[src/rtl/regfile_trace_monitor.sv]
// Shadows core register-file writes and queues filtered writes into a show-ahead trace FIFO.
// Optional per-entry timestamps are enabled with the macro __TRACE_TIMESTAMP_EN.
module regfile_trace_monitor #(
  parameter  int XLEN  = 32,
  parameter  int NREGS = 32,
  parameter  int DEPTH = 16,
  parameter  int TSW   = 16,
  localparam int AW    = $clog2(NREGS),
  localparam int LW    = $clog2(DEPTH) + 1
) (
  input  logic             CLK,
  input  logic             RES,
  input  logic             EN,
  input  logic             FLUSH,
  input  logic             WE,
  input  logic [AW-1:0]    WADDR,
  input  logic [XLEN-1:0]  WDATA,
  input  logic [NREGS-1:0] MASK,
  input  logic [AW-1:0]    RD_IDX,
  output logic [XLEN-1:0]  RD_DATA,
  output logic             T_VALID,
  input  logic             T_READY,
  output logic [AW-1:0]    T_ADDR,
  output logic [XLEN-1:0]  T_DATA,
  output logic [TSW-1:0]   T_TIME,
  output logic [LW-1:0]    LEVEL,
  output logic             OVF,
  output logic [15:0]      DROPS
);

  localparam int PW = LW - 1;

  logic [XLEN-1:0] shadow_q [NREGS];
  logic [XLEN-1:0] shadow_d [NREGS];
  logic [XLEN-1:0] rd_data_q, rd_data_d;

  logic [AW-1:0]   mem_addr_q [DEPTH];
  logic [AW-1:0]   mem_addr_d [DEPTH];
  logic [XLEN-1:0] mem_data_q [DEPTH];
  logic [XLEN-1:0] mem_data_d [DEPTH];

  logic [PW-1:0]   wr_ptr_q, wr_ptr_d;
  logic [PW-1:0]   rd_ptr_q, rd_ptr_d;
  logic [LW-1:0]   level_q, level_d;
  logic            ovf_q, ovf_d;
  logic [15:0]     drops_q, drops_d;

  logic wr_hit, push_req, t_valid, full, pop, push, drop;

  assign wr_hit   = WE && (WADDR != '0);
  assign push_req = EN && wr_hit && MASK[WADDR] && !FLUSH;
  assign t_valid  = (level_q != '0);
  assign full     = (level_q == LW'(DEPTH));
  assign pop      = t_valid && T_READY;
  // A full FIFO still accepts a push when the head leaves in the same cycle.
  assign push     = push_req && (!full || pop);
  assign drop     = push_req && full && !pop;

  always_comb begin
    shadow_d = shadow_q;
    if (wr_hit) shadow_d[WADDR] = WDATA;
    rd_data_d = (wr_hit && (WADDR == RD_IDX)) ? WDATA : shadow_q[RD_IDX];

    mem_addr_d = mem_addr_q;
    mem_data_d = mem_data_q;
    if (push) begin
      mem_addr_d[wr_ptr_q] = WADDR;
      mem_data_d[wr_ptr_q] = WDATA;
    end

    wr_ptr_d = wr_ptr_q + PW'(push);
    rd_ptr_d = rd_ptr_q + PW'(pop);
    level_d  = level_q;
    case ({push, pop})
      2'b10:   level_d = level_q + LW'(1);
      2'b01:   level_d = level_q - LW'(1);
      default: level_d = level_q;
    endcase
    ovf_d   = ovf_q | drop;
    drops_d = (drop && (drops_q != 16'hFFFF)) ? drops_q + 16'd1 : drops_q;

    if (FLUSH) begin
      wr_ptr_d = '0;
      rd_ptr_d = '0;
      level_d  = '0;
      ovf_d    = 1'b0;
      drops_d  = '0;
    end
  end

  always_ff @(posedge CLK) begin
    if (!RES) begin
      for (int i = 0; i < NREGS; i++) shadow_q[i] <= '0;
      rd_data_q <= '0;
      wr_ptr_q  <= '0;
      rd_ptr_q  <= '0;
      level_q   <= '0;
      ovf_q     <= 1'b0;
      drops_q   <= '0;
    end else begin
      shadow_q  <= shadow_d;
      rd_data_q <= rd_data_d;
      wr_ptr_q  <= wr_ptr_d;
      rd_ptr_q  <= rd_ptr_d;
      level_q   <= level_d;
      ovf_q     <= ovf_d;
      drops_q   <= drops_d;
    end
  end

  // Entry storage needs no reset: nothing is visible unless the level says so.
  always_ff @(posedge CLK) begin
    mem_addr_q <= mem_addr_d;
    mem_data_q <= mem_data_d;
  end

`ifdef __TRACE_TIMESTAMP_EN
  logic [TSW-1:0] ts_q, ts_d;
  logic [TSW-1:0] mem_time_q [DEPTH];
  logic [TSW-1:0] mem_time_d [DEPTH];

  always_comb begin
    ts_d       = ts_q + TSW'(1);
    mem_time_d = mem_time_q;
    if (push) mem_time_d[wr_ptr_q] = ts_q;
  end

  always_ff @(posedge CLK) begin
    if (!RES) ts_q <= '0;
    else      ts_q <= ts_d;
  end

  always_ff @(posedge CLK) begin
    mem_time_q <= mem_time_d;
  end

  assign T_TIME = t_valid ? mem_time_q[rd_ptr_q] : '0;
`else
  assign T_TIME = '0;
`endif

  assign RD_DATA = rd_data_q;
  assign T_VALID = t_valid;
  assign T_ADDR  = t_valid ? mem_addr_q[rd_ptr_q] : '0;
  assign T_DATA  = t_valid ? mem_data_q[rd_ptr_q] : '0;
  assign LEVEL   = level_q;
  assign OVF     = ovf_q;
  assign DROPS   = drops_q;

endmodule

[config.mk]
export PLATFORM = ihp-sg13g2
export DESIGN_NAME = regfile_trace_monitor
export DESIGN_NICKNAME = d
export VERILOG_FILES = /design/src/rtl/regfile_trace_monitor.sv
export SDC_FILE = /design/constraint.sdc
export NUM_CORES = 2
export LEC_CHECK = 0
export ABC_CLOCK_PERIOD_IN_PS = 4900
export BUFFER_PORTS_ARGS = -buffer_cell sg13g2_buf_2
export CORE_UTILIZATION = 38
export CTS_BUF_LIST = sg13g2_buf_8
export CTS_CLUSTER_SIZE = 5
export DETAILED_ROUTE_END_ITERATION = 10
export GPL_TIMING_DRIVEN = 1
export PLACE_DENSITY_LB_ADDON = 0.12
export SLEW_MARGIN = 20
export SYNTH_ARGS = -nofsm -noshare
export SYNTH_HDL_FRONTEND = slang
export SYNTH_SLANG_ARGS = --single-unit
[constraint.sdc]
create_clock -name CLK -period 4.9 [get_ports CLK]
set_clock_uncertainty 0.1 [all_clocks]
set_input_delay 0.98 -clock CLK [delete_from_list [all_inputs] [get_ports CLK]]
set_output_delay 0.98 -clock CLK [all_outputs]
set_load 0.02 [all_outputs]
### Word level (Yosys, flattened, before mapping)

Index checks and enable logic that the tools add are counted.

| storage, ports and cells | value |
|---|---|
| register bits | 1,678 |
| bits in latches | 0 |
| RAM bits | 0 |
| memory bits (read-only) | 0 |
| bits of input ports | 80 |
| output and inout bits | 108 |
| memories kept | 0 |

| operators by class | value |
|---|---|
| add/sub/neg operators | 5 |
| multipliers | 0 |
| divide/modulo/power cells | 0 |
| $lt $le $gt $ge | 7 |
| eq/ne operators | 5 |
| shift operators | 0 |
| muxes and demuxes | 24 |
| bitwise operators | 6 |
| reduce and logical (&&, ||, !) cells | 20 |

Operators by type and width:

| operator | number |
|---|---|
| bitwise mux 1024 bit | 1 |
| bitwise mux 512 bit | 1 |
| 2-to-1 mux 32 bit | 8 |
| binary-select mux 32 bit (select 5 bit) | 1 |
| demux 32 bit (select 5 bit) | 1 |
| binary-select mux 32 bit (select 4 bit) | 1 |
| demux 32 bit (select 4 bit) | 1 |
| bitwise mux 80 bit | 1 |
| binary-select mux 5 bit (select 4 bit) | 1 |
| demux 5 bit (select 4 bit) | 1 |
| 2-to-1 mux 5 bit | 4 |
| adder 16 x 1 -> 16 bit, second input constant | 1 |
| != test 16 bit, second input constant | 1 |
| greater-or-equal comparator 6 bit, second input constant | 2 |
| logical AND 1 bit | 12 |
| inverter 5 -> 6 bit | 2 |
| greater-or-equal comparator 5 bit, second input constant | 2 |
| inverter 4 -> 5 bit | 2 |
| case mux 5 bit (2 select lines) | 1 |
| nonzero test 5 bit | 2 |
| adder 4 x 1 -> 4 bit | 2 |
| < comparator 5 x 6 -> 1 bit, second input constant | 1 |
| < comparator 6 x 1 -> 1 bit, second input constant | 1 |
| adder 5 x 1 -> 5 bit, second input constant | 1 |
| 14 further kinds | 16 |

### Depth between registers and ports, before layout

| depth | value |
|---|---|
| depth after elaboration | 8 |
| depth in mapped cells | 14 |

### Worst setup path after synthesis

No wires, ideal clock.

| path | value |
|---|---|
| path type | input to register |
| from | in WADDR[2] |
| to | reg mem_addr_q[0] (netlist name) |
| library setup time | 118 ps |
| data arrival time | 2,460 ps |
| required time | 4,682 ps |
| path slack | 2,223 ps |
| stages on the path | 14 |
| cells stage by stage | buf_16 nor2b_2 buf_8 nand3_1 and4_1 mux2_2 a221oi_1 buf_4 and3_2 buf_8 nand3_1 buf_8 buf_16 mux2_1 |

| on the way | value |
|---|---|
| longest elaborated chain between the ends | 6 |
| elaborated cells between the ends (all ways) | 8 |
| classes of those cells | mux: 2; reduce/logical: 6 |

Ends and longest elaborated chain:

| element | RTL line | RTL |
|---|---|---|
| start, declared | 16 | `input logic [AW-1:0] WADDR,` |
| branches (longest 3 deep; another with binary-select mux 1 bit (select 5 bit)) | -- |  |
| logical AND 1 bit (*) (2 in a row) | 51 | `assign push_req = EN && wr_hit && MASK[WADDR] && !FLUSH;` |
| logical AND 1 bit (*) | 56 | `assign push = push_req && (!full \|\| pop);` |
| end signal, assigned | 113 | `mem_addr_q <= mem_addr_d;` |
| end, declared | 37 | `logic [AW-1:0] mem_addr_q [DEPTH];` |

Mark *: on every way between the ends. The select of a mux whose other input is x is not followed.
A chain may end at the register's enable or synchronous reset.

### Final worst setup path

| path | value |
|---|---|
| from | reg rd_ptr_q[2] |
| to | out T_DATA[22] |

| on the way | value |
|---|---|
| longest elaborated chain between the ends | 5 |

Ends and longest elaborated chain:

| element | RTL line | RTL |
|---|---|---|
| start, declared | 43 | `logic [PW-1:0] rd_ptr_q, rd_ptr_d;` |
| start signal, assigned | 104 | `rd_ptr_q <= rd_ptr_d;` |
| inverter 4 -> 5 bit (implied by the code) | 145 | `assign T_DATA = t_valid ? mem_data_q[rd_ptr_q] : '0;` |
| binary-select mux 32 bit (select 4 bit) | 145 |  |
| 2-to-1 mux 32 bit (implied by the code) (2 in a row) | 145 |  |
| 2-to-1 mux 32 bit | 145 |  |
| end, declared | 24 | `output logic [XLEN-1:0] T_DATA,` |

Every way passes these cells. The select of a mux whose other input is x is not followed.

==> impl_metrics.toml <==
[status]
outcome = "complete, but fails checks"
violations = "max-fanout violations"

[synth]
synthesis.area_mm2 = 0.149
ys_types = 40
synthFlopType = "dfrbpq_1"
synth_seq_cells = 1646
yosysTopAreaCellShare_pct = 54.1
synthTopCellsByArea = "dfrbpq_1, mux2_1, mux4_1"
syn_area_per_cell_um2 = 25.0
synthCells = 5954
synth_most_common_cell = "mux2_1"
synthTopCellsByCount = "mux2_1, dfrbpq_1, and2_1, buf_1, mux4_1"
yosysSeqAreaShare_pct = 54.1
synth_warnings = 1
yosysTopAreaCell = "dfrbpq_1"

[placed_design]
dp_hpwl_um = 245000
dpl_cell_area_mm2 = 0.163
routabilityCongestion = 0.459
portBuffers = 171

[drt]
drt-initial-drc-count = 1871
drc = 0
drt_pre_antenna_iters = 5
vias_per_cell = 5.87
vias = 49400
antenna_left = 0
routed_wl_um = 329000
wl_per_cell_um = 39.2

[setup_path]
startpoint = "rd_ptr_q[2]"
r2r_slack_ns = 2.13
cp-end-kind = "primary output"
r2r_end = "mem_data_q[150]"
path_class = "register to primary output"
worstPathMaxFanout = 8
r2r_start = "LEVEL[1]"
crit_arrival_ns = 2.65
cp.required_ns = 3.82
start_kind = "register"
reg2regPathDepth = 8

[grt]
grtUsagemetal2_pct = 21.8
grt_pass1_wl_um = 474000
top_usage_layer = "Metal2"
grt_max_degree = 17
first_global_vias = 55400
grt_use_metal4_pct = 0.0308
globalRouteOverflowTotal = 0
gr-usage-metal3_pct = 16.8
antenna_found_initial = 14
grt_usage_pct = 9.56

[clock_network]
cts_root_buf = "buf_8"
numCtsBuffers = 411
clk_latency_ns = 0.53
clk_pin_slew_worst_paths_ns = 0.03
clock_sinks = 1646
post-cts-setup-buffers = 0
htreeDepth = 6
tritoncts = "done"
hold_buffers = 0
cts_resized = 0
cts_max_path_buffers = 4

[power]
switching_share_pct = 16.3
p_total_mw = 30.7
p_switching_mw = 5.01
irDropWorstVdd_uv = 4760
combPwrFrac_pct = 4.8
pwr-share-seq_pct = 60.1
internal-power_mw = 25.7
p_per_area_mw_per_mm2 = 178
p_leak_nw = 14600
power_frac_clock_pct = 35.0

[sta]
finalHoldViolCount = 0
fmax_mhz = 268
slew_headroom_pct = 57.7
setup_viol = 0
drv_fanout = 1
drv_slew = 0
rsz0062_at_grt = "no"
setup-tns-final_ns = 0
worst_pin_slew_ns = 1.06
fin_crit_ns = 3.73
finalHoldWorstSlack_ns = 0.207
post-route-period-util_pct = 76.1

[floorplan]
die_h_um = 661
nWellTaps = 0
row_count = 165
die_area_mm2 = 0.437
start_util_pct = 38.2
io_pins = 188
fp.coreArea_mm2 = 0.390
die_w_um = 661

[final_layout]
final_cell_area_mm2 = 0.173
final_util_pct = 44.3
layout.nets = 8459
area_delta_synth_final_pct = 16.1
drive_gt1_share_pct = 8.94

[job]
cap_violations = 0

[min_path]
hold_path_class = "register to register"
min_from = "OVF"
whs_endpoint = "OVF"
holdPathStages = 2
[routing by layer]
metal / vias to the layer above / routed length (um)
Metal5: - / 72
Metal4: 12 / 2620
Metal3: 350 / 158000
Metal2: 22900 / 169000
Metal1: 26100 / -
[layout make-up]
type / instances / area (um2)
Sequential cell: 1646 / 80600
Clock buffer: 442 / 10400
Multi-Input combinational cell: 3548 / 61200
Inverter: 44 / 245
Clock inverter: 1 / 5.44
Fill cell: 22100 / 217000
Timing Repair Buffer: 1066 / 8490
Antenna cell: 1 / 5.44
Tie cell: 1662 / 12100
[placed cells by master (no fill, tap or decap), types with 2 or more instances in the layout]
| cell | instances |
|---|---|
| buf_1 | 766 |
| nor2b_1 | 11 |
| nand3b_1 | 5 |
| and2_1 | 1061 |
| and3_1 | 4 |
| nand3_1 | 25 |
| mux2_1 | 1710 |
| a22oi_1 | 33 |
| and3_2 | 2 |
| nor2_1 | 70 |
| a21oi_1 | 38 |
| o21ai_1 | 8 |
| or2_1 | 3 |
| xor2_1 | 10 |
| inv_1 | 44 |
| buf_4 | 30 |
| buf_8 | 445 |
| mux4_1 | 462 |
| and4_1 | 2 |
| nand2b_1 | 18 |
| xnor2_1 | 12 |
| nand2_1 | 38 |
| nor2b_2 | 2 |
| nand4_1 | 9 |
| tielo | 16 |
| dfrbpq_1 | 1646 |
| tiehi | 1646 |
| buf_2 | 267 |
| a221oi_1 | 2 |
| nor3_1 | 7 |
| nor4_1 | 5 |
| or3_1 | 5 |
[cell families after synthesis]
group / count (synthesis) / share of synthesized area (%)
compound gates: 82 / 0.548
mux: 2173 / 32.6
other cells: 2 / 0.00974
simple gates: 1271 / 7.69
buf+inv: 758 / 4.80
xor+xnor: 22 / 0.214
flops: 1646 / 54.1
[worst max-delay path, cell delays in order (launching register included)]
cell and delay [ns]:
dfrbpq_1 0.41, buf_8 0.21, buf_2 0.23, buf_1 0.42, mux4_1 0.36, mux4_1 0.30
and2_1 0.12, buf_2 0.09
[worst max-delay path by stage]
stage | cells after the start | to | slack, ns
after floorplan | 14 | mem_addr_q[0] | 2.22
after global placement | 13 | mem_data_q[422] | 0.41
after detailed placement | 13 | mem_data_q[424] | 0.46
after CTS | 9 | T_DATA[31] | 0.78
after global routing | 9 | T_DATA[31] | 0.61
final | 7 | T_DATA[22] | 1.17
[power by group through the flow]
stage,registers (mW),clock network (mW),logic (mW)
detailed placement,18.6,0,1.48
global placement,18.6,0,1.48
global route,18.5,11.4,1.62
finish,18.5,10.8,1.48
CTS,18.5,10.8,1.49
floorplan,18.6,0,1.07
[flip-flops by register name, indices dropped and copies added (netlist names)]
signal      cells
DROPS          16
LEVEL           5
OVF             1
RD_DATA        32
mem_addr_q     80
mem_data_q    512
rd_ptr_q        4
shadow_q      992
wr_ptr_q        4
[metrics by stage]
step	cells	worst slack, ns
after floorplan	7614	2.22
after global routing	8409	0.606
after detailed placement	7966	0.463
after CTS	8409	0.785
final	8410	1.17
after global placement	7966	0.407
Power figures use the tool's default switching activity.
